<file path="config.mk">
export PLATFORM = asap7
export DESIGN_NAME = pipe_hazard_scheduler
export DESIGN_NICKNAME = d
export VERILOG_FILES = /design/src/rtl/pipe_pkg.sv /design/src/rtl/md_busy_counter.sv /design/src/rtl/pipe_hazard_scheduler.sv
export SDC_FILE = /design/constraint.sdc
export NUM_CORES = 1
export LEC_CHECK = 0
export BUFFER_PORTS_ARGS = -buffer_cell BUFx4_ASAP7_75t_R
export CAP_MARGIN = 20
export CORE_MARGIN = 1
export CORE_UTILIZATION = 54
export CORNER = BC
export CTS_BUF_LIST = BUFx16f_ASAP7_75t_R
export DETAILED_ROUTE_END_ITERATION = 12
export PLACE_DENSITY = 0.79
export SYNTH_ARGS = -nofsm -noshare
export SYNTH_HDL_FRONTEND = slang
export SYNTH_SLANG_ARGS = --single-unit
</file>
<file path="constraint.sdc">
# times in ps, capacitances in fF
create_clock -name Clk -period 270 [get_ports Clk]
set_input_delay 0 -clock Clk [delete_from_list [all_inputs] [get_ports Clk]]
set_output_delay 0 -clock Clk [all_outputs]
set_load 1 [all_outputs]
</file>
<file path="src/rtl/pipe_pkg.sv">
// Shared definitions for the pipeline issue controller: FSM encoding,
// scoreboard age constants, default sizes and the per-source hazard rule.
package pipe_pkg;

  typedef enum logic [1:0] {
    ST_RUN = 2'd0,
    ST_HAZ = 2'd1,
    ST_MDW = 2'd2,
    ST_RED = 2'd3
  } sched_state_t;

  // Age of the newest producer of a register: in EX, in MEM, or retired.
  localparam logic [1:0] AGE_EX   = 2'd1;
  localparam logic [1:0] AGE_MEM  = 2'd2;
  localparam logic [1:0] AGE_DONE = 2'd3;

  localparam int NREG_DEFAULT   = 32;
  localparam int MD_LAT_DEFAULT = 32;

  // Branches compare in decode, so they need the value one stage earlier
  // than an ALU consumer: an ALU producer in EX, or a load anywhere before
  // WB, blocks them. ALU consumers only wait on a load still in EX.
  function automatic logic src_hazard(input logic [1:0] age,
                                      input logic       ld,
                                      input logic       is_branch);
    if (is_branch) begin
      return (age == AGE_EX) || (ld && (age == AGE_MEM));
    end
    return ld && (age == AGE_EX);
  endfunction

endpackage

</file>
<file path="src/rtl/md_busy_counter.sv">
// Occupancy counter for the shared multiply/divide unit. A start pulse loads
// MD_LAT-1; the unit counts as busy during the start cycle and while the
// count is nonzero. 'pending' excludes the start cycle so that the hazard
// logic can use it without a combinational loop through Issue.
module md_busy_counter
  import pipe_pkg::*;
#(
  parameter int MD_LAT = MD_LAT_DEFAULT
) (
  input  logic clk,
  input  logic reset,
  input  logic start,
  output logic busy,
  output logic pending
);

  localparam int W = $clog2(MD_LAT);
  localparam logic [W-1:0] LOAD_VAL = W'(MD_LAT - 1);

  logic [W-1:0] count_q;

  // Load on start, otherwise count down to zero and hold.
  always_ff @(posedge clk) begin
    if (reset) begin
      count_q <= '0;
    end else if (start) begin
      count_q <= LOAD_VAL;
    end else if (count_q != '0) begin
      count_q <= count_q - W'(1);
    end
  end

  assign pending = (count_q != '0);
  assign busy    = pending || start;

endmodule

</file>
<file path="src/rtl/pipe_hazard_scheduler.sv">
// Decode-stage issue controller. One registered scoreboard (age + load flag
// per architectural register) drives load-use stalls, branch stalls and
// branch forwarding from MEM; a busy counter sequences the mul/div unit.
//
// Handshake: IDValid marks a real instruction in decode; Issue is the
// acceptance for that cycle (Issue = IDValid && !Stall). An instruction
// leaves decode only on a cycle where both are high, and only then does it
// update the scoreboard or start the mul/div unit. All combinational
// outputs are low when IDValid is low.
module pipe_hazard_scheduler
  import pipe_pkg::*;
#(
  parameter int NREG   = NREG_DEFAULT,
  parameter int MD_LAT = MD_LAT_DEFAULT
) (
  input  logic       Clk,
  input  logic       Reset,
  input  logic       IDValid,
  input  logic [4:0] IDRs,
  input  logic [4:0] IDRt,
  input  logic       IDUsesRs,
  input  logic       IDUsesRt,
  input  logic [4:0] IDRd,
  input  logic       IDRegWrite,
  input  logic       IDIsLoad,
  input  logic       IDIsBranch,
  input  logic       IDBranchTaken,
  input  logic       IDIsJump,
  input  logic       IDIsMulDiv,
  input  logic       IDReadsHiLo,
  output logic       Issue,
  output logic       Stall,
  output logic       Flush,
  output logic       BranchFwdA,
  output logic       BranchFwdB,
  output logic       MDStart,
  output logic       MDBusy,
  output logic [1:0] State
);

  logic [1:0]   age_q [NREG];
  logic         ld_q  [NREG];
  sched_state_t state_q, state_d;

  logic md_pending;
  logic rs_live, rt_live;
  logic hz_rs, hz_rt, md_hz;
  logic stall_w, issue_w, flush_w, md_start_w;
  logic sb_write;

  // Source hazards, mul/div hazard and the issue decision.
  always_comb begin
    rs_live    = IDUsesRs && (IDRs != 5'd0);
    rt_live    = IDUsesRt && (IDRt != 5'd0);
    hz_rs      = rs_live && src_hazard(age_q[IDRs], ld_q[IDRs], IDIsBranch);
    hz_rt      = rt_live && src_hazard(age_q[IDRt], ld_q[IDRt], IDIsBranch);
    md_hz      = IDValid && md_pending && (IDIsMulDiv || IDReadsHiLo);
    stall_w    = IDValid && (hz_rs || hz_rt || md_hz);
    issue_w    = IDValid && !stall_w;
    flush_w    = issue_w && (IDIsJump || (IDIsBranch && IDBranchTaken));
    md_start_w = issue_w && IDIsMulDiv;
    sb_write   = issue_w && IDRegWrite && (IDRd != 5'd0);
  end

  // Branch operands come from MEM when the newest producer is an ALU op there.
  always_comb begin
    BranchFwdA = IDValid && IDIsBranch && rs_live &&
                 (age_q[IDRs] == AGE_MEM) && !ld_q[IDRs];
    BranchFwdB = IDValid && IDIsBranch && rt_live &&
                 (age_q[IDRt] == AGE_MEM) && !ld_q[IDRt];
  end

  assign Issue   = issue_w;
  assign Stall   = stall_w;
  assign Flush   = flush_w;
  assign MDStart = md_start_w;

  // Scoreboard: an issuing writer restarts its destination at EX, every
  // other pending entry ages by one stage until it retires.
  always_ff @(posedge Clk) begin
    for (int r = 0; r < NREG; r++) begin
      if (Reset) begin
        age_q[r] <= AGE_DONE;
        ld_q[r]  <= 1'b0;
      end else if (sb_write && (IDRd == 5'(r))) begin
        age_q[r] <= AGE_EX;
        ld_q[r]  <= IDIsLoad;
      end else if (age_q[r] != AGE_DONE) begin
        age_q[r] <= age_q[r] + 2'd1;
      end
    end
  end

  md_busy_counter #(
    .MD_LAT(MD_LAT)
  ) u_md_busy (
    .clk    (Clk),
    .reset  (Reset),
    .start  (md_start_w),
    .busy   (MDBusy),
    .pending(md_pending)
  );

  // Next-state: mul/div wait beats data hazard, which beats redirect.
  always_comb begin
    state_d = ST_RUN;
    if (md_hz) begin
      state_d = ST_MDW;
    end else if (stall_w) begin
      state_d = ST_HAZ;
    end else if (flush_w) begin
      state_d = ST_RED;
    end
  end

  // State register.
  always_ff @(posedge Clk) begin
    if (Reset) begin
      state_q <= ST_RUN;
    end else begin
      state_q <= state_d;
    end
  end

  assign State = state_q;

endmodule

</file>
[After elaboration in Yosys (flattened, before gate mapping)]
Memories as Yosys holds them, arrays and structs flattened.
Cells that the tools add are included.
Storage, ports and cells
  register bits: 7
  latch bits: 0
  RAM bits: 96
  ROM bits: 0
  word-level logic and storage cells: 606
  memories kept: 2
Memories
  age_q: words 32, bits a word 2, read ports 34, clocked after memory_dff 0, wr ports 32, RTL line pipe_hazard_scheduler.sv:41  | logic [1:0] age_q [NREG];
  ld_q: words 32, bits a word 1, read ports 2, clocked after memory_dff 0, wr ports 32, RTL line pipe_hazard_scheduler.sv:42  | logic ld_q [NREG];
Operators by class
  $add $sub $neg: 33
  $mul: 0
  divide/modulo/power cells: 0
  magnitude comparators: 0
  equality and inequality tests: 67
  shift-type cells: 0
  multiplexer cells: 332
  bitwise gates (word level): 96
  reductions and logical operators: 73
Operators by type and width (count)
  1-bit two-way mux: 263
  2-bit two-way mux: 67
  1-bit OR: 96
  5-bit equality test (second input constant): 16
  2-bit by 1-bit adder with 2-bit output (second input constant): 32
  2-bit != test (second input constant): 32
  1-bit logical AND: 56
  5-bit by 4-bit equality test with 1-bit output (second input constant): 8
  5-bit by 3-bit equality test with 1-bit output (second input constant): 4
  5-bit nonzero test: 4
  5-bit by 2-bit equality test with 1-bit output (second input constant): 2
  5-bit two-way mux: 2
  1-bit logical OR: 7
  5-bit by 1-bit equality test with 1-bit output (second input constant): 1
  5-bit zero test: 1
  5-bit by 1-bit subtractor with 5-bit output (second input constant): 1
  2-bit by 1-bit equality test with 1-bit output (second input constant): 2
  2-bit equality test (second input constant): 2
  1-bit zero test: 3
  2-bit nonzero test: 1
  2-bit OR reduction: 1

[Logic depth before layout (Yosys ltp)]
Gate-level depths: netlist of the first run.
An unclocked memory read counts as a cell.
  word-level depth: 20
  depth in mapped cells: 14

[Hierarchy]
Synthesis of the first run repeated with hierarchy kept, for this count alone.
Unflattened totals
  cell total of the unflattened synthesis: 862
  area total of the unflattened synthesis: 102.002 sq um
By module, submodules not included
  pipe_hazard_scheduler: times used 1, cells each 835, area an instance 98.021 sq um
  md_busy_counter: times used 1, cells each 27, area an instance 3.980 sq um

[Least setup slack after synthesis of the first run]
OpenSTA, ideal clock, no wires.
  kind: register -> register
  start point: memory age_q[7][1]
  end point: memory age_q[26][1]
  arrival: 269.3 ps
  data required time: 254.8 ps
  setup slack: -14.5 ps
  stages on the path, launching flop included: 13
  buffers on the path: 2
  clock period less this slack: 284.5 ps
  cells stage by stage: DFFHQNx1 -> NAND2x1 -> OA211x2 -> OR3x1 -> OR4x1 -> NAND2x1 -> OA221x2 -> AOI211x1 -> OA211x2 -> BUFx6f -> BUFx3 -> NAND3x1 -> AO21x1
RTL lines (RTL line)
  from (decl): pipe_hazard_scheduler.sv:41

==> results_tabular.tex, run 1 <==
\begin{tabular}{lr}
\hline
Metric & Value \\
\hline
\multicolumn{2}{l}{\textbf{CTS}} \\
\quad Clock network latency to the later pin of the worst-skew pair & $\sim$40 ps \\
\quad H-tree Lvls & 3 \\
\quad Clock transition time at the flip-flop clock pins of the worst setup and hold paths & about 12 ps \\
\quad Sinks on the clock net & a little over 100 \\
\quad CTS Buf Count & 9 \\
\quad TritonCTS clock tree & built \\
\quad Clock root buffer master & BUFx16f \\
\quad Buffer levels on the longest clock path & 2 \\
\multicolumn{2}{l}{\textbf{Die}} \\
\quad Floorplan die height & approximately 15 um \\
\quad Overall die area & 239.8 um\^{}2 \\
\quad Cell Rows & 49 \\
\quad Horizontal die dimension & 15.49 um \\
\quad Initial cell density of the core & 0.5522 \\
\quad Placeable Area & $\sim$180 um\^{}2 \\
\quad Top-Level Pins & 36 \\
\multicolumn{2}{l}{\textbf{Setup path}} \\
\quad Required time reported for the critical path endpoint & around 300 ps \\
\quad CP Data Arrival Time & about 320 ps \\
\quad Worst-path maximum fanout & 15 \\
\quad Capturing element type of the critical path & flip-flop \\
\quad Type of element launching the critical path & flip-flop \\
\quad Type of the worst setup path & flip-flop to flip-flop \\
\multicolumn{2}{l}{\textbf{Synthesis}} \\
\quad Distinct cell type count after synthesis & 35 \\
\quad Total standard cell area after synthesis & 98.23 um\^{}2 \\
\quad Adder and majority gate portion of the synthesized area & 0 \\
\quad Ranking of synthesized cells by instance count & NAND2x1, DFFHQNx1, AO21x1 \\
\quad Mean cell area of the mapped netlist & about 0.12 um\^{}2 \\
\quad Leading cell types by total area after synthesis & DFFHQNx1, NAND2x1, AO21x1 \\
\quad Synthesized-area fraction occupied by xor and xnor cells & 0 \\
\quad Proportion of synthesized flip-flops having asynchronous set or reset & 0 \\
\quad Synth top area share & 0.3028 \\
\quad Top cell type by total area after synthesis & DFFHQNx1 \\
\quad Post-Syn Nets & roughly 860 \\
\quad Ys flop type & DFFHQNx1 \\
\quad Count of synthesis-stage warnings from yosys & 1 \\
\quad Share of synthesized area occupied by flip-flops and latches & 0.3028 \\
\quad Post-synthesis instance total & 831 \\
\quad Cell with the most instances after synthesis & NAND2x1 \\
\quad Synth Register Bits & 102 \\
\quad Fraction of the mapped netlist area in simple logic gates & 0.3533 \\
\quad Largest family of logic cells by synthesized area & simple AND/OR/NAND/NOR gates \\
\quad Area fraction in compound gates after synthesis & 0.2562 \\
\multicolumn{2}{l}{\textbf{Pwr}} \\
\quad Int Power & 1.187 mW \\
\quad Clock network fraction of design power & 0.350 \\
\quad Static leakage & approximately 90 nW \\
\quad Max rail drop VDD & 5591 uV \\
\quad Part of the total power dissipated in sequential elements & 0.352 \\
\quad Logic pwr share & 0.298 \\
\quad Pwr per Cell Area & approximately 14000 nW/um\^{}2 \\
\quad Switching portion of total power & 0.3101 \\
\quad Total power draw & 1.720 mW \\
\quad Net switching power figure & 533.6 uW \\
\multicolumn{2}{l}{\textbf{Global route}} \\
\quad Highest-utilization routing layer at the global route stage & M2 \\
\quad Wire length of the first global-routing pass & 3762 um \\
\quad Number of global-route vias before repair & 7491 \\
\quad Pin count of the biggest net entering global routing & 42 \\
\quad Grt M4 use & 0.03604 \\
\quad Routing usage on M3 & 0.2479 \\
\quad Global router's overall resource usage & 0.1222 \\
\quad Total overflow reported by the global router & 0 \\
\quad M2 routing resource usage after global routing & 0.2911 \\
\multicolumn{2}{l}{\textbf{STA}} \\
\quad Max-slew violations & 0 \\
\quad Slew @ Worst Pin & 119.9 ps \\
\quad Minimum period implied by the final worst setup slack & 296.6 ps \\
\quad Unrepaired setup endpoints after global routing & true \\
\quad Max Fclk & 3.372 GHz \\
\quad Share of the clock period used by the worst path after layout & 1.098 \\
\quad Total Negative Setup Slacks & -1569 ps \\
\quad Largest clock skew in the final design & approximately 3.8 ps \\
\quad Relative slew slack & 0.6253 \\
\quad Setup-violating endpoint count in the final report & 95 \\
\quad Final hold vios & 0 \\
\quad Post-route worst setup slack & -26.55 ps \\
\quad Min Hold Slack & $\sim$3.4 ps \\
\multicolumn{2}{l}{\textbf{Placed design}} \\
\quad Half-perimeter wire length after placement & between 1500 and 2000 um \\
\quad Final estimated routing congestion in global placement & 0.6064 \\
\quad Input/output buffers & 35 \\
\multicolumn{2}{l}{\textbf{Final layout}} \\
\quad Sequential cell area & 29.74 um\^{}2 \\
\quad Filler cells & between 900 and 1k \\
\quad Footprint of the multi-input gates & 62.04 um\^{}2 \\
\quad Finished Core Util & 0.6883 \\
\quad Post-layout net count & 1014 \\
\quad Count of inserted antenna diode cells & 0 \\
\quad Proportion of layout cells with a drive suffix above 1 & 0.3921 \\
\quad Syn-to-layout area delta & 24.66\% \\
\multicolumn{2}{l}{\textbf{Detailed routing}} \\
\quad Post-Route WL & approximately 2500 um \\
\quad Total iterations of the first detailed-routing run & 4 \\
\quad Avg WL per Cell & 2.256 um \\
\quad Post-route DRC violation count & 0 \\
\quad Final antenna-violating net count & 0 \\
\quad Detailed-route via count & 8273 \\
\quad Vias per Instance & about 7.6 \\
\quad DRT iter0 DRCs & 268 \\
\multicolumn{2}{l}{\textbf{Outcome}} \\
\quad Outcome & finished with violations \\
\quad Violations in the final reports & setup timing \\
\multicolumn{2}{l}{\textbf{Hold path}} \\
\quad Path category of the worst min-delay check & primary input to flip-flop \\
\multicolumn{2}{l}{\textbf{Job}} \\
\quad Max-cap check violation count & 0 \\
\hline
\end{tabular}
==> final timing paths <==
check                                  start            to  slack, ps  cells after the start
worst max register to register  age_q[15][1]  age_q[28][1]        -27                     12
worst min register to register       ld_q[2]       ld_q[2]         42                      1
worst min-delay path                 IDRd[3]  age_q[16][1]          3                      4
worst max-delay path            age_q[15][1]  age_q[28][1]        -27                     12
==> routing by layer <==
layer	vias up	routed length, um
M5	0	18
M1	3193	-
M2	4480	918
M4	24	297
M6	0	0
M7	-	0
M3	576	1225
==> layout make-up <==
class / count / area share
Multi-Input combinational cell: 596 / 0.5067
Sequential cell: 102 / 0.2429
Timing Repair Buffer: 204 / 0.1665
Inverter: 74 / 0.02679
Clock buffer: 10 / 0.02620
Tap cell: 98 / 0.02334
Clock inverter: 6 / 0.007621
==> worst max-delay path, stage by stage, from the launching register on <==
cell,delay (ps)
DFFHQNx1,43
AND2x2,19
AO21x1,18
AOI22x1,12
OA21x2,19
AND4x1,23
AND4x1,23
AOI211x1,8
OA211x2,37
BUFx6f,19
BUFx4f,22
AO32x1,25
NAND2x1,8
==> cell usage in the layout, fill, tap and decap left out, types with 2 or more instances in the layout <==
cell / instances
AO21x1: 87
BUFx2: 6
AND2x2: 52
BUFx16f: 10
BUFx3: 134
AND2x4: 10
AO33x2: 2
BUFx4f: 5
OR5x1: 3
NAND3x2: 14
AOI211x1: 13
OR2x2: 5
AND3x1: 46
INVx2: 2
AOI21x1: 13
AOI22x1: 6
NAND2x1: 124
OR3x1: 17
OA21x2: 27
DFFHQNx1: 102
AO32x1: 12
NAND3x1: 2
AND4x1: 29
AND3x4: 2
BUFx12f: 3
BUFx4: 30
INVx1: 74
OR4x1: 22
BUFx6f: 26
NOR2x1: 37
OAI21x1: 14
OA211x2: 51
==> stage by stage <==
stage	instances	setup WS [ps]	area, um^2
finish	1090	-26.55	122.4
global route	1090	-32.24	122.4
CTS	1083	-28.10	120.9
detailed placement	1054	-25.34	114.2
global placement	1054	-22.78	114.2
floorplan	831	-5.265	99.55
==> power by group through the flow <==
| stage | Clock (mW) | Combinational [mW] | Sequential (mW) |
|---|---|---|---|
| 2_1_floorplan | 0 | 0.342 | 0.625 |
| 3_3_place_gp | 0 | 0.407 | 0.624 |
| 3_5_place_dp | 0 | 0.410 | 0.624 |
| 4_1_cts | 0.603 | 0.464 | 0.606 |
| 5_1_grt | 0.618 | 0.526 | 0.606 |
| 6_report | 0.602 | 0.513 | 0.606 |
==> sequential cells by signal, summed over array words and instances, names as in the netlist <==
signal	cells
age_q	64
State	2
u_md_busy.count_q	5
ld_q	31
==> timing repair <==
action                                  4_1_cts  5_1_grt
pin swaps                                     9       31
hold buffers                                  6        0
cloned                                        0        4
resized for setup                            26       18
endpoints found under the hold margin        16        0
setup buffers                                 8        3
endpoints found under the setup margin       94      105
==> cells by family (layout without fill, tap and decap cells) <==
family                 count (synthesis)  in the layout
AO/OA/AOI/OAI                        230            230
flip-flops                           102            102
buffers and inverters                133            294
AND/OR/NAND/NOR                      366            366
(Power assumes the default switching activity.)
==> run 2, diff against run 1 <==
- BUFFER_PORTS_ARGS: -buffer_cell BUFx4_ASAP7_75t_R -> default
- DONT_BUFFER_PORTS: default -> 1
- PLACE_DENSITY: 0.79 -> 0.77
==> run 2 against run 1 <==
  * The run ends with hold timing, setup timing unresolved
  * Sequential share of layout area increased by 1.0 points
  * Setup slack got worse by 7.3 ps
  * Utilization decreased by 2.7 points
  * Cell count decreased by 1.6%
  * Combinational power decreased by 18%
==> results_tabular.tex, run 2 (synthesized netlist as in run 1, its figures left out) <==
\begin{tabular}{lr}
\hline
Metric & Value \\
\hline
\multicolumn{2}{l}{\textbf{STA}} \\
\quad Slew @ Worst Pin & 166.0 ps \\
\quad Largest clock skew in the final design & 4.633 ps \\
\quad Unrepaired setup endpoints after global routing & true \\
\quad Final hold vios & 12 \\
\quad Total Negative Setup Slacks & -2401 ps \\
\quad Setup-violating endpoint count in the final report & 103 \\
\quad Min Hold Slack & -20.95 ps \\
\quad Max Fclk & 3.291 GHz \\
\quad Minimum period implied by the final worst setup slack & between 300 and 400 ps \\
\quad Max-slew violations & 0 \\
\quad Relative slew slack & 0.4814 \\
\quad Post-route worst setup slack & -33.87 ps \\
\quad Share of the clock period used by the worst path after layout & 1.125 \\
\multicolumn{2}{l}{\textbf{Final layout}} \\
\quad Syn-to-layout area delta & 19.70\% \\
\quad Max FFs per register & 64 \\
\quad Post-layout net count & $\sim$1000 \\
\quad Finished Core Util & 0.6609 \\
\quad Registers with the highest flip-flop counts & age\_q: 64 flops, ld\_q: 31 flops, u\_md\_busy.count\_q: 5 flops \\
\quad Proportion of layout cells with a drive suffix above 1 & 0.3805 \\
\quad Final Non-Filler Cells & 1073 \\
\quad Leading cell types in the layout, fill and taps excluded & NAND2x1, BUFx3, DFFHQNx1 \\
\quad Leading cell type in the layout, fill and taps excluded & NAND2x1 \\
\quad Largest reg by FF count & age\_q \\
\quad Filler cells & 875 \\
\quad Count of inserted antenna diode cells & 0 \\
\multicolumn{2}{l}{\textbf{Detailed routing}} \\
\quad Post-Route WL & 2591 um \\
\quad Total iterations of the first detailed-routing run & 4 \\
\quad Vias per Instance & 7.947 \\
\quad Post-route DRC violation count & 0 \\
\quad Detailed-route via count & 8527 \\
\quad DRT iter0 DRCs & 255 \\
\quad Final antenna-violating net count & 0 \\
\quad Avg WL per Cell & 2.415 um \\
\multicolumn{2}{l}{\textbf{Setup path}} \\
\quad Total buffers and inverters traversed by the critical path & 3 \\
\quad Length in cells of the worst reg-to-reg path & 12 \\
\quad Type of element launching the critical path & flip-flop \\
\quad Worst-path maximum fanout & 15 \\
\quad CP Data Arrival Time & 332 ps \\
\quad WP depth & 12 \\
\quad CP max stage cell & DFFHQNx1 \\
\quad Capturing element type of the critical path & flip-flop \\
\quad Type of the worst setup path & flip-flop to flip-flop \\
\quad Required time reported for the critical path endpoint & between 200 and 300 ps \\
\quad Peak per-stage delay on the critical path & about 45 ps \\
\quad Cell family with most CP delay & compound AO/OA/AOI/OAI gates \\
\quad List of cells traversed by the critical path & BUFx3 > NAND2x1 > AO33x2 > OAI21x1 > AND4x1 > AND4x1 > NAND2x1 > OA211x2 > BUFx6f > BUFx12f > NAND3x1 > AO21x1 \\
\multicolumn{2}{l}{\textbf{Die}} \\
\quad Horizontal die dimension & 15.49 um \\
\quad Cell Rows & just under 50 \\
\quad Floorplan die height & 15.49 um \\
\quad Top-Level Pins & 36 \\
\quad Initial cell density of the core & 0.5522 \\
\quad Placeable Area & 177.9 um\^{}2 \\
\quad Overall die area & 239.8 um\^{}2 \\
\multicolumn{2}{l}{\textbf{CTS}} \\
\quad Buffer levels on the longest clock path & 2 \\
\quad CTS Buf Count & 9 \\
\quad TritonCTS clock tree & built \\
\quad Clock transition time at the flip-flop clock pins of the worst setup and hold paths & between 9 and 10 ps \\
\quad Sinks on the clock net & 102 \\
\quad H-tree Lvls & 3 \\
\quad Clock network latency to the later pin of the worst-skew pair & 40 ps \\
\quad Clock root buffer master & BUFx16f \\
\multicolumn{2}{l}{\textbf{Global route}} \\
\quad Global router's overall resource usage & 0.1271 \\
\quad Total overflow reported by the global router & 0 \\
\quad Pin count of the biggest net entering global routing & 80 \\
\quad Wire length of the first global-routing pass & 3930 um \\
\quad Number of global-route vias before repair & 7783 \\
\multicolumn{2}{l}{\textbf{Hold path}} \\
\quad Path category of the worst min-delay check & primary input to flip-flop \\
\quad Min-Delay Path Depth & 2 \\
\multicolumn{2}{l}{\textbf{Placed design}} \\
\quad Final estimated routing congestion in global placement & about 0.61 \\
\quad Input/output buffers & 0 \\
\quad Inst Count DP & between 900 and 1k \\
\quad Half-perimeter wire length after placement & 1737 um \\
\multicolumn{2}{l}{\textbf{Pwr}} \\
\quad Int Power & 1.099 mW \\
\quad Static leakage & 86.24 nW \\
\quad Clock network fraction of design power & 0.346 \\
\quad Pwr per Cell Area & 13330 nW/um\^{}2 \\
\quad Total power draw & 1.568 mW \\
\quad Switching portion of total power & 0.2991 \\
\quad Net switching power figure & 468.9 uW \\
\quad Part of the total power dissipated in sequential elements & 0.387 \\
\quad Logic pwr share & 0.267 \\
\quad Max rail drop VDD & around 5300 uV \\
\multicolumn{2}{l}{\textbf{Job}} \\
\quad Max-cap check violation count & 0 \\
\multicolumn{2}{l}{\textbf{Outcome}} \\
\quad Outcome & finished with violations \\
\quad Violations in the final reports & hold timing, setup timing \\
\hline
\end{tabular}
run 2: cell types whose count changed in the layout (fill, tap and decap cells not counted), moves of 2 or more:
cell     delta
BUFx6f     -16
NAND3x2     -2
BUFx4f      -5
BUFx4      -30
BUFx2      +63
INVx3       +2
NAND3x1     +2
INVx2       +2
BUFx3      -29
run 2: cell type report:
type                    count  area [um^2]  share of cell area
repair buffers            188        16.72              0.1422
clock buffers               9        2.887             0.02455
inverters                  74        3.281             0.02790
clock inverters             6       0.3645            0.003100
well taps                  98        2.858             0.02431
flip-flops and latches    102        29.74              0.2530
multi-input cells         596        61.72              0.5249
run 2: repair_timing:
action	in CTS	in global routing
hold buffers	67	2
setup buffers	7	2
resized for setup	16	7
hold endpoints to repair	89	45
pin swaps	17	12
setup endpoints to repair	98	105
gates cloned	1	1
run 2: worst paths after layout:
kind / startpoint / endpoint / slack, ps
max reg2reg: age_q[13][0] / age_q[6][1] / -34
min: IDValid / u_md_busy.count_q[1] / -21
max: age_q[13][0] / age_q[6][1] / -34
min reg2reg: age_q[16][1] / age_q[16][1] / 47
run 2: layer usage:
layer | GRT usage | share of wire | wire length, um | vias to the layer above
M7 | 0 | 0 | 0 | -
M6 | 0 | 0 | 0 | 0
M5 | 0.02345 | 0.019 | 48 | 0
M4 | 0.03620 | 0.14 | 367 | 63
M3 | 0.2717 | 0.50 | 1307 | 727
M2 | 0.2824 | 0.34 | 868 | 4575
M1 | - | - | - | 3162
run 2: worst reg2reg max path: cells and delay by family, from the launching register on:
family	cells	stage delay (ps)
AOI/OAI and AO/OA	4	95
buffers and inverters	3	60
DFF	1	45
and+or+nand+nor	5	94
run 2: power by group through the flow:
stage	Sequential, mW	Clock, mW	Combinational, mW
final	0.607	0.542	0.419
after global routing	0.606	0.556	0.430
after CTS	0.608	0.540	0.395
after detailed placement	0.624	0	0.332
after global placement	0.624	0	0.326
after floorplan	0.625	0	0.342
run 2: metrics by stage:
step | setup slack (ps) | instance area, um^2
5_1_grt | -36.24 | 117.6
3_5_place_dp | -23.21 | 106.5
6_report | -33.87 | 117.6
3_3_place_gp | -19.74 | 106.5
4_1_cts | -21.86 | 116.5
2_1_floorplan | -5.265 | 99.55
==> run 3, diff against run 2 <==
- ABC_AREA: default -> 1
==> run 3 against run 2 <==
  * The run ends with setup timing unresolved
  * Clock skew shrank 0.074 ps
  * Combinational power increased by 18%
  * Synthesized cell count increased by 42%
  * Die area is 32% higher
  * Cell area up 34%
  * Critical endpoint is now age_q[29][1]
  * Largest cell class unchanged
  * Largest power group is now clock
  * Highest routed layer unchanged
==> results_tabular.tex, run 3 <==
\begin{tabular}{lr}
\hline
Metric & Value \\
\hline
\multicolumn{2}{l}{\textbf{Hold path}} \\
\quad Min-Delay Path Depth & 4 \\
\quad Path category of the worst min-delay check & primary input to flip-flop \\
\multicolumn{2}{l}{\textbf{Placed design}} \\
\quad Half-perimeter wire length after placement & around 2300 um \\
\quad Input/output buffers & 0 \\
\quad Inst Count DP & between 1k and 1.5k \\
\quad Standard cell area after detailed placement & about 150 um\^{}2 \\
\quad Final estimated routing congestion in global placement & 0.6358 \\
\multicolumn{2}{l}{\textbf{Synthesis}} \\
\quad Mean cell area of the mapped netlist & 0.1142 um\^{}2 \\
\quad Synth Register Bits & 102 \\
\quad Cell with the most instances after synthesis & NOR2x1 \\
\quad Synth top area share & 0.2201 \\
\quad Distinct cell type count after synthesis & 35 \\
\quad Share of synthesized area occupied by flip-flops and latches & 0.2201 \\
\quad Adder and majority gate portion of the synthesized area & 0 \\
\quad Ranking of synthesized cells by instance count & NOR2x1, OAI21x1, NAND2x1 \\
\quad Largest family of logic cells by synthesized area & simple AND/OR/NAND/NOR gates \\
\quad Area fraction in compound gates after synthesis & 0.2961 \\
\quad Top cell type by total area after synthesis & DFFHQNx1 \\
\quad Ys flop type & DFFHQNx1 \\
\quad Post-synthesis instance total & $\sim$1.2k \\
\quad Count of synthesis-stage warnings from yosys & 1 \\
\quad Synthesized-area fraction occupied by xor and xnor cells & 0.002374 \\
\quad Proportion of synthesized flip-flops having asynchronous set or reset & 0 \\
\quad Fraction of the mapped netlist area in simple logic gates & 0.3748 \\
\quad Post-Syn Nets & about 1.2k \\
\quad Leading cell types by total area after synthesis & DFFHQNx1, OAI21x1, NOR2x1 \\
\quad Total standard cell area after synthesis & 135.1 um\^{}2 \\
\multicolumn{2}{l}{\textbf{STA}} \\
\quad Setup-violating endpoint count in the final report & 95 \\
\quad Total Negative Setup Slacks & -1034 ps \\
\quad Minimum period implied by the final worst setup slack & 286.9 ps \\
\quad Slew @ Worst Pin & 149.7 ps \\
\quad Largest clock skew in the final design & approximately 4.6 ps \\
\quad Max-slew violations & 0 \\
\quad Max Fclk & 3.485 GHz \\
\quad Final hold vios & 0 \\
\quad Relative slew slack & 0.5323 \\
\quad Unrepaired setup endpoints after global routing & true \\
\quad Post-route worst setup slack & -16.91 ps \\
\quad Share of the clock period used by the worst path after layout & 1.063 \\
\multicolumn{2}{l}{\textbf{Final layout}} \\
\quad Proportion of layout cells with a drive suffix above 1 & 0.2444 \\
\quad Area of all placed cells without fillers & roughly 160 um\^{}2 \\
\quad Leading cell type in the layout, fill and taps excluded & NOR2x1 \\
\quad Largest reg by FF count & age\_q \\
\quad Post-layout net count & about 1.4k \\
\quad Max FFs per register & between 60 and 70 \\
\quad Registers with the highest flip-flop counts & age\_q: 64 flops, ld\_q: 31 flops, u\_md\_busy.count\_q: 5 flops \\
\quad Leading cell types in the layout, fill and taps excluded & NOR2x1, OAI21x1, BUFx3 \\
\quad Count of inserted antenna diode cells & 0 \\
\quad Syn-to-layout area delta & 16.47\% \\
\quad Final Non-Filler Cells & 1462 \\
\multicolumn{2}{l}{\textbf{Pwr}} \\
\quad Static leakage & 105.2 nW \\
\quad Max rail drop VDD & between 8000 and 9000 uV \\
\quad Pwr per Cell Area & 10860 nW/um\^{}2 \\
\multicolumn{2}{l}{\textbf{Global route}} \\
\quad Total overflow reported by the global router & 0 \\
\quad Global router's overall resource usage & 0.1218 \\
\quad Pin count of the biggest net entering global routing & 82 \\
\quad Wire length of the first global-routing pass & between 4000 and 5000 um \\
\quad Number of global-route vias before repair & 9473 \\
\multicolumn{2}{l}{\textbf{Setup path}} \\
\quad Type of element launching the critical path & flip-flop \\
\quad Cell family with most CP delay & simple AND/OR/NAND/NOR gates \\
\quad List of cells traversed by the critical path & NOR2x1 > OAI21x1 > BUFx3 > AOI21x1 > OAI21x1 > NAND2x1 > NAND2x1 > NAND2x1 > OAI21x1 > AOI21x1 > NAND3x2 > NOR3x2 > BUFx4 > NAND2x1 > AO21x1 \\
\quad WP depth & 15 \\
\quad Peak per-stage delay on the critical path & 47 ps \\
\quad Type of the worst setup path & flip-flop to flip-flop \\
\quad Capturing element type of the critical path & flip-flop \\
\quad CP Data Arrival Time & 318 ps \\
\quad Cell repeated most along the worst path & NAND2x1 \\
\quad Worst-path maximum fanout & 7 \\
\quad Required time reported for the critical path endpoint & between 300 and 400 ps \\
\quad CP max stage cell & DFFHQNx1 \\
\quad Total buffers and inverters traversed by the critical path & 2 \\
\quad Length in cells of the worst reg-to-reg path & 15 \\
\multicolumn{2}{l}{\textbf{CTS}} \\
\quad Clock root buffer master & BUFx16f \\
\quad Clock transition time at the flip-flop clock pins of the worst setup and hold paths & 15 ps \\
\quad Buffer levels on the longest clock path & 2 \\
\quad CTS Buf Count & 9 \\
\quad TritonCTS clock tree & built \\
\quad Clock network latency to the later pin of the worst-skew pair & 40 ps \\
\quad Sinks on the clock net & 102 \\
\quad H-tree Lvls & 3 \\
\multicolumn{2}{l}{\textbf{Detailed routing}} \\
\quad Length of routed wiring on M2 & 1194 um \\
\quad Vias per Instance & 7.168 \\
\quad Amount of wire on M4 after detailed routing & roughly 340 um \\
\quad Avg WL per Cell & 2.187 um \\
\quad Total iterations of the first detailed-routing run & 4 \\
\quad Detailed-route via count & 10.48k \\
\quad Final antenna-violating net count & 0 \\
\quad Routed M3 length & 1604 um \\
\quad DRT iter0 DRCs & between 100 and 150 \\
\quad Post-Route WL & 3198 um \\
\quad Post-route DRC violation count & 0 \\
\multicolumn{2}{l}{\textbf{Die}} \\
\quad Floorplan die height & 17.82 um \\
\quad Horizontal die dimension & $\sim$18 um \\
\quad Overall die area & 317.5 um\^{}2 \\
\quad Placeable Area & about 250 um\^{}2 \\
\quad Cell Rows & 58 \\
\quad Top-Level Pins & 36 \\
\quad Initial cell density of the core & 0.5472 \\
\multicolumn{2}{l}{\textbf{Outcome}} \\
\quad Outcome & finished with violations \\
\quad Violations in the final reports & setup timing \\
\multicolumn{2}{l}{\textbf{Job}} \\
\quad Max-cap check violation count & 0 \\
\hline
\end{tabular}
==> run 3: metal layers <==
metal  part of all wire  vias up  GRT usage
M1                    -     4096          -
M2                 0.37     5715     0.2900
M3                 0.50      629     0.2532
M4                 0.11       40    0.02456
M5                0.020        0    0.02148
M6                    0        0          0
M7                    0        -          0
==> run 3: layout make-up <==
cell class                      instances  area [um^2]
Multi-Input combinational cell        849        92.22
Fill cell                            1245        89.55
Sequential cell                       102        29.77
Timing Repair Buffer                  222        21.18
Inverter                              157        7.071
Tap cell                              116        3.383
Clock buffer                           10        3.208
Clock inverter                          6       0.5395
==> run 3: logic make-up (layout without fill, tap and decap cells) <==
logic type	Yosys count	after routing
xor gates and xnor gates	2	2
and+or+nand+nor	496	496
DFF	102	102
AOI/OAI and AO/OA	351	351
buffers and inverters	232	395
==> run 3: worst min-delay path, delay by kind of cell <==
kind / cells / cell delay (ps)
AND/OR/NAND/NOR: 4 / 51
==> run 3: path summary, 6_finish.rpt <==
| kind | start | end | slack (ps) |
|---|---|---|---|
| worst max-delay path | age_q[10][0] | age_q[29][1] | -17 |
| worst min-delay path | IDRd[3] | age_q[24][0] | 2 |
| worst max register to register | age_q[10][0] | age_q[29][1] | -17 |
| worst min register to register | ld_q[8] | ld_q[8] | 41 |
==> run 3: timing repair <==
| item | 4_1_cts | 5_1_grt |
|---|---|---|
| endpoints found under the hold margin | 79 | 1 |
| setup buffers | 9 | 8 |
| cloned | 1 | 1 |
| pin swaps | 25 | 32 |
| hold buffers | 21 | 1 |
| endpoints found under the setup margin | 99 | 104 |
| resized for setup | 21 | 20 |
==> run 3: through the flow <==
stage | hold slack (ps) | utilization | setup WS [ps] | total power [mW]
floorplan | 10.23 | - | 1.938 | 1.044
global placement | 4.671 | 0.6016 | -15.94 | 1.050
detailed placement | 4.487 | 0.6016 | -16.36 | 1.055
CTS | 0.02581 | 0.6307 | -11.36 | 1.682
global route | 2.135 | 0.6373 | -26.23 | 1.741
finish | 1.896 | 0.6373 | -16.91 | 1.709
==> run 3: power breakdown <==
part / switching, mW / total [mW] / internal, mW
Combinational: 0.286 / 0.493 / 0.207
Clock: 0.258 / 0.609 / 0.351
Sequential: 0.0110 / 0.606 / 0.595
